==> src/rtl/decoder_n_to_2n_reg.sv <==
// decoder_n_to_2n_reg
// Registered N-to-2^N one-hot decoder. Its main job is generating write
// enables for a register file (5:32 by default, with r0 write-protected).
// It also has an optional sweep mode that asserts every enabled output in
// turn, one per cycle, so the register file can be cleared or scanned.
//
// Build option:
//   DEC_SWEEP_EN  when defined, the SWEEP state, the sweep counter, busy
//                 and sweep_done are built. When undefined, only the decoder
//                 is built: i_sweep_start is ignored and o_busy and
//                 o_sweep_done are tied low. The port list is the same in
//                 both builds.
//
// Parameters:
//   SEL_W      select width (1..6); the output width is 2**SEL_W
//   ZERO_MASK  1: output bit 0 is never asserted (hardwired-zero register)
//
// Ports:
//   i_clk          rising-edge clock
//   i_rst          synchronous reset, active-high
//   i_en           global enable; when 0, no decode is accepted and a sweep pauses
//   i_sel          index to decode
//   i_sel_valid    i_sel is valid this cycle
//   i_sweep_start  request a sweep over all enabled outputs
//   o_y            registered one-hot output, all-zero when idle
//   o_y_valid      o_y holds a valid one-hot value
//   o_busy         sweep in progress
//   o_sweep_done   one-cycle pulse that coincides with the last sweep output
//
// state   | meaning
// S_IDLE  | accepts decodes; a sweep request emits the first sweep output
// S_SWEEP | sweep in progress; r_cnt is the index to emit next

module decoder_n_to_2n_reg #(
  parameter int SEL_W     = 5,
  parameter int ZERO_MASK = 1
) (
  input  logic                     i_clk,
  input  logic                     i_rst,
  input  logic                     i_en,
  input  logic [SEL_W-1:0]         i_sel,
  input  logic                     i_sel_valid,
  input  logic                     i_sweep_start,
  output logic [(2**SEL_W)-1:0]    o_y,
  output logic                     o_y_valid,
  output logic                     o_busy,
  output logic                     o_sweep_done
);

  localparam int OUT_W = 2**SEL_W;
  localparam logic [OUT_W-1:0] ONE = OUT_W'(1);

  logic [OUT_W-1:0] r_y;
  logic             r_y_valid;
  logic [OUT_W-1:0] w_y_nxt;
  logic             w_y_valid_nxt;
  logic             w_dec_ok;

  // A decode of index 0 is suppressed when bit 0 is masked.
  assign w_dec_ok = !((ZERO_MASK != 0) && (i_sel == '0));

`ifdef DEC_SWEEP_EN

  localparam logic [SEL_W-1:0] FIRST_IDX = (ZERO_MASK != 0) ? SEL_W'(1) : SEL_W'(0);
  localparam logic [SEL_W-1:0] LAST_IDX  = SEL_W'(OUT_W - 1);

  typedef enum logic {
    S_IDLE  = 1'b0,
    S_SWEEP = 1'b1
  } state_t;

  state_t           r_state;
  state_t           w_state_nxt;
  logic [SEL_W-1:0] r_cnt;
  logic [SEL_W-1:0] w_cnt_nxt;
  logic             r_busy;
  logic             r_sweep_done;
  logic             w_busy_nxt;
  logic             w_sweep_done_nxt;

  always_comb begin
    w_state_nxt      = r_state;
    w_cnt_nxt        = r_cnt;
    w_y_nxt          = '0;
    w_y_valid_nxt    = 1'b0;
    w_busy_nxt       = 1'b0;
    w_sweep_done_nxt = 1'b0;
    case (r_state)
      S_IDLE: begin
        if (i_en && i_sel_valid) begin
          // A decode wins over a simultaneous sweep request, and that
          // request is dropped.
          if (w_dec_ok) begin
            w_y_nxt       = ONE << i_sel;
            w_y_valid_nxt = 1'b1;
          end
        end else if (i_en && i_sweep_start) begin
          // The first sweep output is registered here so that it shows up
          // one cycle after the request. The counter then holds the next
          // index to emit.
          w_y_nxt       = ONE << FIRST_IDX;
          w_y_valid_nxt = 1'b1;
          w_busy_nxt    = 1'b1;
          if (FIRST_IDX == LAST_IDX) begin
            // This is a single-output sweep (SEL_W=1 with bit 0 masked).
            w_sweep_done_nxt = 1'b1;
          end else begin
            w_state_nxt = S_SWEEP;
            w_cnt_nxt   = FIRST_IDX + SEL_W'(1);
          end
        end
      end
      S_SWEEP: begin
        w_busy_nxt = 1'b1;
        if (i_en) begin
          w_y_nxt       = ONE << r_cnt;
          w_y_valid_nxt = 1'b1;
          if (r_cnt == LAST_IDX) begin
            w_sweep_done_nxt = 1'b1;
            w_state_nxt      = S_IDLE;
            w_cnt_nxt        = '0;
          end else begin
            w_cnt_nxt = r_cnt + SEL_W'(1);
          end
        end
      end
      default: begin
        w_state_nxt = S_IDLE;
        w_cnt_nxt   = '0;
      end
    endcase
  end

  always_ff @(posedge i_clk) begin
    if (i_rst) begin
      r_state      <= S_IDLE;
      r_cnt        <= '0;
      r_y          <= '0;
      r_y_valid    <= 1'b0;
      r_busy       <= 1'b0;
      r_sweep_done <= 1'b0;
    end else begin
      r_state      <= w_state_nxt;
      r_cnt        <= w_cnt_nxt;
      r_y          <= w_y_nxt;
      r_y_valid    <= w_y_valid_nxt;
      r_busy       <= w_busy_nxt;
      r_sweep_done <= w_sweep_done_nxt;
    end
  end

  assign o_busy       = r_busy;
  assign o_sweep_done = r_sweep_done;

`else

  logic w_unused_sweep;
  assign w_unused_sweep = i_sweep_start;

  always_comb begin
    w_y_nxt       = '0;
    w_y_valid_nxt = 1'b0;
    if (i_en && i_sel_valid && w_dec_ok) begin
      w_y_nxt       = ONE << i_sel;
      w_y_valid_nxt = 1'b1;
    end
  end

  always_ff @(posedge i_clk) begin
    if (i_rst) begin
      r_y       <= '0;
      r_y_valid <= 1'b0;
    end else begin
      r_y       <= w_y_nxt;
      r_y_valid <= w_y_valid_nxt;
    end
  end

  assign o_busy       = 1'b0;
  assign o_sweep_done = 1'b0;

`endif

  assign o_y       = r_y;
  assign o_y_valid = r_y_valid;

endmodule

==> config.mk <==
export PLATFORM = asap7
export DESIGN_NAME = decoder_n_to_2n_reg
export DESIGN_NICKNAME = d
export VERILOG_FILES = /design/src/rtl/decoder_n_to_2n_reg.sv
export SDC_FILE = /design/constraint.sdc
export NUM_CORES = 1
export LEC_CHECK = 0
export BUFFER_PORTS_ARGS = -buffer_cell BUFx2_ASAP7_75t_R
export CAP_MARGIN = 20
export CORE_MARGIN = 3
export CORE_UTILIZATION = 49
export CORNER = WC
export DETAILED_ROUTE_END_ITERATION = 16
export PLACE_DENSITY = 0.79
export SLEW_MARGIN = 40
export SYNTH_ARGS = -nofsm -noshare
export SYNTH_HDL_FRONTEND = slang
export SYNTH_SLANG_ARGS = --single-unit
==> constraint.sdc <==
# times in ps, capacitances in fF
create_clock -name i_clk -period 250 [get_ports i_clk]
set_input_delay 37.5 -clock i_clk [delete_from_list [all_inputs] [get_ports i_clk]]
set_output_delay 37.5 -clock i_clk [all_outputs]
set_load 5 [all_outputs]
==> summary.txt, run 1 <==
Unique masters post-synth: 13
CP Launch Type: register
total global routing overflow: 0
Reg area: 9.62 sq um
GRT Util Overall: 3.42%
DRC errors left: 0
crit end category: primary output
routed wl M4: 52 microns
multi-input logic area: 4.05 sq um
vias per cell: 5.09
Max-Cap Viols: 0
leakage: 334 nW
WL/cell: 1.68 microns
die height: 11.7 microns
DRT iter0 DRCs: 8
part of the cycle the worst path needs: 100%
fin crit period: 251 ps
Fin. Hold Viols: 0
Placed Area: 20.5 sq um
sequential share of the synthesized area: 59.8%
Setup CP Type: reg -> out
crit path buf inv count: 2
synth cell count leaders: INVx1, DFFHQNx1, AND3x1, AND4x2, BUFx2
cell count after synthesis: 120
worst vdd ir: 7170 uV
n_diodes: 0
Worst Setup Slack, final: -1.11 ps
CTS max path bufs: 2
setup bufs post-CTS: 0
Cell Pwr Density: 9840 nW/um^2
layout net count: 187
Die W: 11.7 microns
area leader, netlist: DFFHQNx1
Req. time, crit path: 213 ps
sum of negative setup slack: -2.23 ps
status: complete, but fails checks
delay-heaviest family, CP: flip-flops
vias: 1109
M3 WL: 170 microns
#FFs+latches synth: 33
Clock transition at path regs: 45 ps
I/O Pins: 45
RSZ-0062 raised after global routing: yes
worst slew pin tran: 87.1 ps
FP Rows: 20
Port-buffer cells: 41
DR pass1 iterations: 2
Area Growth Syn to Fin: 38.4%
Synth Warn #: 1
Num CTS Buffers: 5
final setup vio count: 4
crit-path cells: INVx1 > BUFx3
synth top area cells: DFFHQNx1, INVx1, AND3x1, AND4x2, BUFx2
worst hold path class: in -> reg
max-slew violation count: 0
hold slack final: 13.6 ps
filler cell count: 168
H-tree Lvls: 2
Mean Syn Cell Area: 0.134 sq um
first-pass GRT wire length: 571 microns
Starting Density: 52.5%
CTS tree: done
Slew HR: 72.8%
vias in the first global route: 1080
dominant synthesized flop cell: DFFHQNx1
M2 wire length: 108 microns
WL final: 367 microns
gpl congestion: 0.490
largest net degree at the start of global routing: 11
share of cells above drive strength 1: 43.8%
CP peak stage delay: 83 ps
count leader, synth: INVx1
PnR Total Power: 0.219 mW
max layer used: M5
Root Buffer: BUFx2
Fmax achieved: 3.98 GHz
worst-path maximum fanout: 1
Antenna Nets Post-Route: 0
Yosys top cell area share: 59.8%
DP HPWL: 294 microns
Synth Cell Area: 16.1 sq um
final instance area: 22.3 sq um
die footprint: 138 sq um
Sink Count: 33
async set or reset register ratio after synthesis: 0%
violated checks: negative setup slack
core area: 30.6 sq um
crit path max-delay cell type: DFFHQNx1
Worst Path Arrival: 214 ps
-- final cells by class --
| type | count | area share, % |
|---|---|---|
| clock buffers | 8 | 3.60 |
| inverters | 37 | 7.33 |
| flip-flops and latches | 33 | 43.2 |
| well taps | 40 | 5.24 |
| repair buffers | 56 | 21.8 |
| tie cells | 3 | 0.589 |
| multi-input cells | 41 | 18.2 |
-- metal layers --
metal  global-route usage, %  vias to the layer above
M7                         0                        -
M6                         0                        0
M5                      2.08                        0
M4                      3.26                       31
M3                      6.54                       70
M2                      5.14                      528
M1                         -                      480
-- stage by stage --
step	cells	worst slack (ps)	util, %
after floorplan	122	20.6	-
after global placement	203	-6.97	66.9
after detailed placement	203	-9.84	66.9
after CTS	218	-4.15	72.7
after global routing	218	-14.9	72.7
final	218	-1.11	72.7
-- logic make-up after synthesis --
family | synth area share (%)
buffers and inverters | 14.7
AND/OR/NAND/NOR | 25.2
flip-flops | 59.8
other | 0.272
-- power by group --
part	switching (mW)	internal, mW	total (mW)
logic	0.0101	0.00610	0.0165
registers	0.000193	0.123	0.123
clock network	0.0392	0.0403	0.0794
-- path summary, 6_finish.rpt --
check	from	slack, ps	end	depth (start not counted)
max	o_y[30]	-1	o_y[30]	2
min	i_sel_valid	14	o_y_valid	3
-- sequential cells by signal, indices dropped and copies added (netlist names) --
signal     flops
o_y_valid      1
o_y           32
-- repair_timing --
item                                   in CTS  in global routing
resized for setup                          33                  0
hold buffers                                7                  0
setup endpoints to repair                  33                 33
endpoints found under the hold margin       9                  0
-- layout by cell type, fill, tap and decap left out, types with 2 or more instances in the layout --
master	Yosys	layout
INVx1	36	36
AND4x2	11	11
BUFx3	0	33
BUFx2	6	24
BUFx6f	2	4
DFFHQNx1	33	33
TIELOx1	1	3
BUFx4f	0	2
AND3x1	17	17
AND2x2	2	2
NOR2x1	4	4
AND4x1	4	4
AND5x1	2	2
No activity file was read; power rests on OpenSTA's default activity.
==> run 2, diff against run 1 <==
Settings changed: TNS_END_PERCENT from default to 50.
Clock period 250 ps to 282 ps, I/O delays scaled along.
==> summary.txt, run 2 (synthesis results as in run 1) <==
status: completed
Placed Area: 19.6 sq um (-4.3%)
Worst Setup Slack, final: 20.3 ps (+21.4 ps)
Min-Delay Endpoint: o_y[3]
core area: 30.6 sq um (unchanged)
Die W: 11.7 microns (unchanged)
DP HPWL: 285 microns (-3.2%)
number of flip-flops in the largest register: 32 (unchanged)
RSZ-0062 raised after global routing: no
Num CTS Buffers: 5 (unchanged)
hold slack final: 10.1 ps (-3.56 ps)
crit end category: primary output
worst hold path class: in -> reg
H-tree Lvls: 2 (unchanged)
largest net degree at the start of global routing: 17 (+6)
Fin. Hold Viols: 0 (unchanged)
most common cell after layout, fill and taps aside: BUFx2
first-pass GRT wire length: 536 microns (-6.1%)
Int Power: 0.152 mW (-10%)
worst hold start: i_sel[0]
die footprint: 138 sq um (unchanged)
DRC errors left: 0 (unchanged)
Hold Crit Depth: 2 (-1)
Worst Path Arrival: 219 ps (+6 ps)
setup bufs post-CTS: 0 (unchanged)
sequential power share: 56.1% (about the same)
worst vdd ir: 5890 uV (-18%)
Sink Count: 33 (unchanged)
final setup vio count: 0 (-4)
DR pass1 iterations: 2 (unchanged)
Gate power share: 6.1% (-1.4 points)
I/O Pins: 45 (unchanged)
delay-heaviest family, CP: flip-flops
total global routing overflow: 0 (unchanged)
Post-Place Cells: 195 (-3.9%)
final instance area: 20.6 sq um (-7.5%)
post-CTS sizing: 0 (-100%)
Cell Pwr Density: 9450 nW/um^2 (-3.9%)
vias: 1058 (-4.6%)
sum of negative setup slack: 0 ps (+2.23 ps)
GRT Util Overall: 3.22% (-0.20 points)
leakage: 266 nW (-20%)
crit-path cells: INVx1 > BUFx2
Root Buffer: BUFx2
clock network fraction of total power: 37.8% (+1.5 points)
Port-buffer cells: 41 (unchanged)
vias per cell: 5.16 (+1.5%)
worst-path maximum fanout: 1 (unchanged)
max-slew violation count: 0 (unchanged)
crit path max-delay cell type: DFFHQNx1
die height: 11.7 microns (unchanged)
DRT iter0 DRCs: 22 (+14)
final std cells w/o fill: 205 (-6.0%)
hold_buf cts: 2 (-5)
worst slew pin tran: 93.5 ps (+6.39 ps)
fin util: 67.2% (-5.5 points)
WL final: 346 microns (-5.7%)
share of cells above drive strength 1: 39.4% (-4.4 points)
Max-Cap Viols: 0 (unchanged)
Setup CP Type: reg -> out
part of the cycle the worst path needs: 92.8%
Slew HR: 70.8% (-2.0 points)
CP peak stage delay: 84 ps (about the same)
CTS tree: done
Req. time, crit path: 240 ps (+27 ps)
n_diodes: 0 (unchanged)
crit path buf inv count: 2 (unchanged)
dpl ws: 8.04 ps (+17.9 ps)
fin crit period: 262 ps
most frequent cells in the layout: BUFx2, INVx1, DFFHQNx1
FP Rows: 20 (unchanged)
Antenna Nets Post-Route: 0 (unchanged)
gpl congestion: 0.477 (-2.7%)
Starting Density: 52.5% (unchanged)
Fmax achieved: 3.82 GHz
layout net count: 174 (-7.0%)
PnR Total Power: 0.195 mW (-11%)
WL/cell: 1.69 microns (+0.26%)
Sw Share: 21.6% (-0.95 points)
Area Growth Syn to Fin: 28.0%
vias in the first global route: 1034 (-4.3%)
Net Switching: 0.0421 mW (-15%)
CP Launch Type: register
Clock transition at path regs: 46 ps (about the same)
CTS max path bufs: 2 (unchanged)
[run 2: cell types whose count changed in the layout (fill, tap and decap cells not counted)]
cell	previous run	this run
BUFx3	33	0
BUFx2	24	49
BUFx6f	4	0
BUFx4f	2	0
BUFx10	1	2
[run 2: final cells by class]
cell class	instances	area, sq um
Fill cell	175	10.0
Sequential cell	33	9.62
Multi-Input combinational cell	41	4.05
Timing Repair Buffer	43	3.13
Inverter	37	1.63
Tap cell	40	1.17
Clock buffer	8	0.846
Tie cell	3	0.131
[run 2: power by group through the flow]
| stage | combinational, mW | sequential, mW | clock, mW |
|---|---|---|---|
| floorplan | 0.00932 | 0.114 | 0 |
| global placement | 0.0114 | 0.114 | 0 |
| detailed placement | 0.0117 | 0.114 | 0 |
| CTS | 0.0120 | 0.109 | 0.0743 |
| global route | 0.0128 | 0.109 | 0.0778 |
| finish | 0.0119 | 0.109 | 0.0735 |
[run 2: how the worst max path moves through the flow]
| stage | slack (ps) | start | cells after the start | end |
|---|---|---|---|---|
| 2_1_floorplan | 48 | i_rst | 4 | o_y[23] |
| 3_3_place_gp | 11 | i_rst | 4 | o_y[31] |
| 3_5_place_dp | 8 | i_rst | 4 | o_y[31] |
| 4_1_cts | 18 | o_y[21] | 2 | o_y[21] |
| 5_1_grt | 8 | o_y_valid | 2 | o_y_valid |
| 6_report | 20 | o_y[30] | 2 | o_y[30] |
[run 2: routing by layer]
metal / up-vias / wire length [microns] / global-route usage [%]
M7: - / 0 / 0
M6: 0 / 0 / 0
M5: 0 / 35 / 1.94
M4: 29 / 59 / 3.26
M3: 72 / 154 / 5.97
M2: 503 / 98 / 4.89
M1: 454 / - / -
==> run 3, diff against run 2 <==
Settings changed: CTS_CLUSTER_SIZE from default to 24, RECOVER_POWER from default to 50, REMOVE_ABC_BUFFERS from default to 1.
==> summary.txt, run 3 (synthesis results as in run 1) <==
CP Launch Type: register
gpl congestion: 0.472 (-0.94%)
vias in the first global route: 1090 (+5.4%)
first-pass GRT wire length: 559 microns (+4.3%)
final setup vio count: 0 (unchanged)
Hold Crit Depth: 2 (unchanged)
DRC errors left: 0 (unchanged)
Net Switching: 0.0406 mW (-3.5%)
H-tree Lvls: 2 (unchanged)
Setup CP Type: reg -> out
sequential power share: 62.3% (+6.2 points)
status: completed
layout net count: 177 (+1.7%)
Port-buffer cells: 41 (unchanged)
Root Buffer: BUFx2
Cell Pwr Density: 8560 nW/um^2 (-9.4%)
largest net degree at the start of global routing: 17 (unchanged)
Die W: 11.7 microns (unchanged)
CTS max path bufs: 2 (unchanged)
share of cells above drive strength 1: 38.9% (-0.47 points)
vias per cell: 5.22 (+1.2%)
Min-Delay Endpoint: o_y[13]
Clock transition at path regs: 44 ps (-2 ps)
DR pass1 iterations: 4 (+2)
total global routing overflow: 0 (unchanged)
setup bufs post-CTS: 0 (unchanged)
most common cell after layout, fill and taps aside: BUFx2
filler cell count: 174 (-0.57%)
core area: 30.6 sq um (unchanged)
Max-Cap Viols: 0 (unchanged)
CTS tree: done
RSZ-0062 raised after global routing: no
worst-path maximum fanout: 1 (unchanged)
die height: 11.7 microns (unchanged)
Sink Count: 33 (unchanged)
n_diodes: 0 (unchanged)
GRT Util Overall: 3.35% (+0.13 points)
vias: 1081 (+2.2%)
DP HPWL: 303 microns (+6.5%)
Antenna Nets Post-Route: 0 (unchanged)
leakage: 261 nW (-2.1%)
fin crit period: 261 ps (-0.214 ps)
Num CTS Buffers: 5 (unchanged)
hold_buf cts: 3 (+1)
Starting Density: 52.5% (unchanged)
number of flip-flops in the largest register: 32 (unchanged)
Area Growth Syn to Fin: 27.4%
Gate power share: 7.1% (+1.0 points)
crit end category: primary output
hold slack final: 12.6 ps (+2.56 ps)
most frequent cells in the layout: BUFx2, INVx1, DFFHQNx1
clock network fraction of total power: 30.6% (-7.2 points)
fin util: 66.9% (-0.33 points)
part of the cycle the worst path needs: 92.7% (about the same)
WL/cell: 1.79 microns (+6.2%)
worst slew pin tran: 170 ps (+76.4 ps)
Fin. Hold Viols: 0 (unchanged)
Int Power: 0.134 mW (-12%)
Fmax achieved: 3.82 GHz (about the same)
sum of negative setup slack: 0 ps (unchanged)
I/O Pins: 45 (unchanged)
worst hold start: i_sel[2]
max-slew violation count: 0 (unchanged)
post-CTS sizing: 0 (unchanged)
Sw Share: 23.2% (+1.5 points)
FP Rows: 20 (unchanged)
worst vdd ir: 5180 uV (-12%)
WL final: 371 microns (+7.2%)
die footprint: 138 sq um (unchanged)
Worst Path Arrival: 219 ps (about the same)
Req. time, crit path: 240 ps (about the same)
Slew HR: 46.9% (-24 points)
worst hold path class: in -> reg
DRT iter0 DRCs: 45 (+100%)
[run 3: through the flow]
| step | power, mW | instance area (sq um) | cells | setup WS, ps |
|---|---|---|---|---|
| after floorplan | 0.120 | 15.4 | 114 | 50.3 |
| after global placement | 0.126 | 19.7 | 197 | 10.4 |
| after detailed placement | 0.126 | 19.7 | 197 | 7.28 |
| after CTS | 0.176 | 20.5 | 207 | 17.4 |
| after global routing | 0.180 | 20.5 | 207 | 7.31 |
| final | 0.175 | 20.5 | 207 | 20.5 |
[run 3: final cells by class]
class                      instances  area [sq um]  share of cell area [%]
clock buffer                       7         0.554                    2.70
tap                               40          1.17                    5.69
tie                                3         0.131                   0.641
inverter                          37          1.63                    7.97
multi-input combinational         41          4.02                    19.6
timing repair buffer              46          3.35                    16.4
sequential                        33          9.62                    47.0
[run 3: critical path, cell delays in order (launching register included)]
cell and delay [ps]:
DFFHQNx1 82, INVx1 18, BUFx2 44
[run 3: how the worst max path moves through the flow]
stage / startpoint / slack (ps) / to / cells past startpoint
final: o_y[14] / 21 / o_y[14] / 2
after floorplan: i_rst / 50 / o_y[31] / 3
after global routing: o_y[28] / 7 / o_y[28] / 2
after detailed placement: i_rst / 7 / o_y[31] / 4
after global placement: i_rst / 10 / o_y[31] / 4
after CTS: o_y[25] / 17 / o_y[25] / 2
[run 3: power by group through the flow]
stage / clock (mW) / combinational, mW / sequential, mW
2_1_floorplan: 0 / 0.00630 / 0.114
3_3_place_gp: 0 / 0.0117 / 0.114
3_5_place_dp: 0 / 0.0120 / 0.114
4_1_cts: 0.0544 / 0.0126 / 0.109
5_1_grt: 0.0577 / 0.0132 / 0.109
6_report: 0.0536 / 0.0125 / 0.109
[run 3: metal layers]
layer	GRT usage, %	routed length, microns	up-vias
M1	-	-	459
M5	1.23	18	0
M2	5.45	115	528
M4	4.62	81	24
M7	0	0	-
M6	0	0	0
M3	5.55	155	70
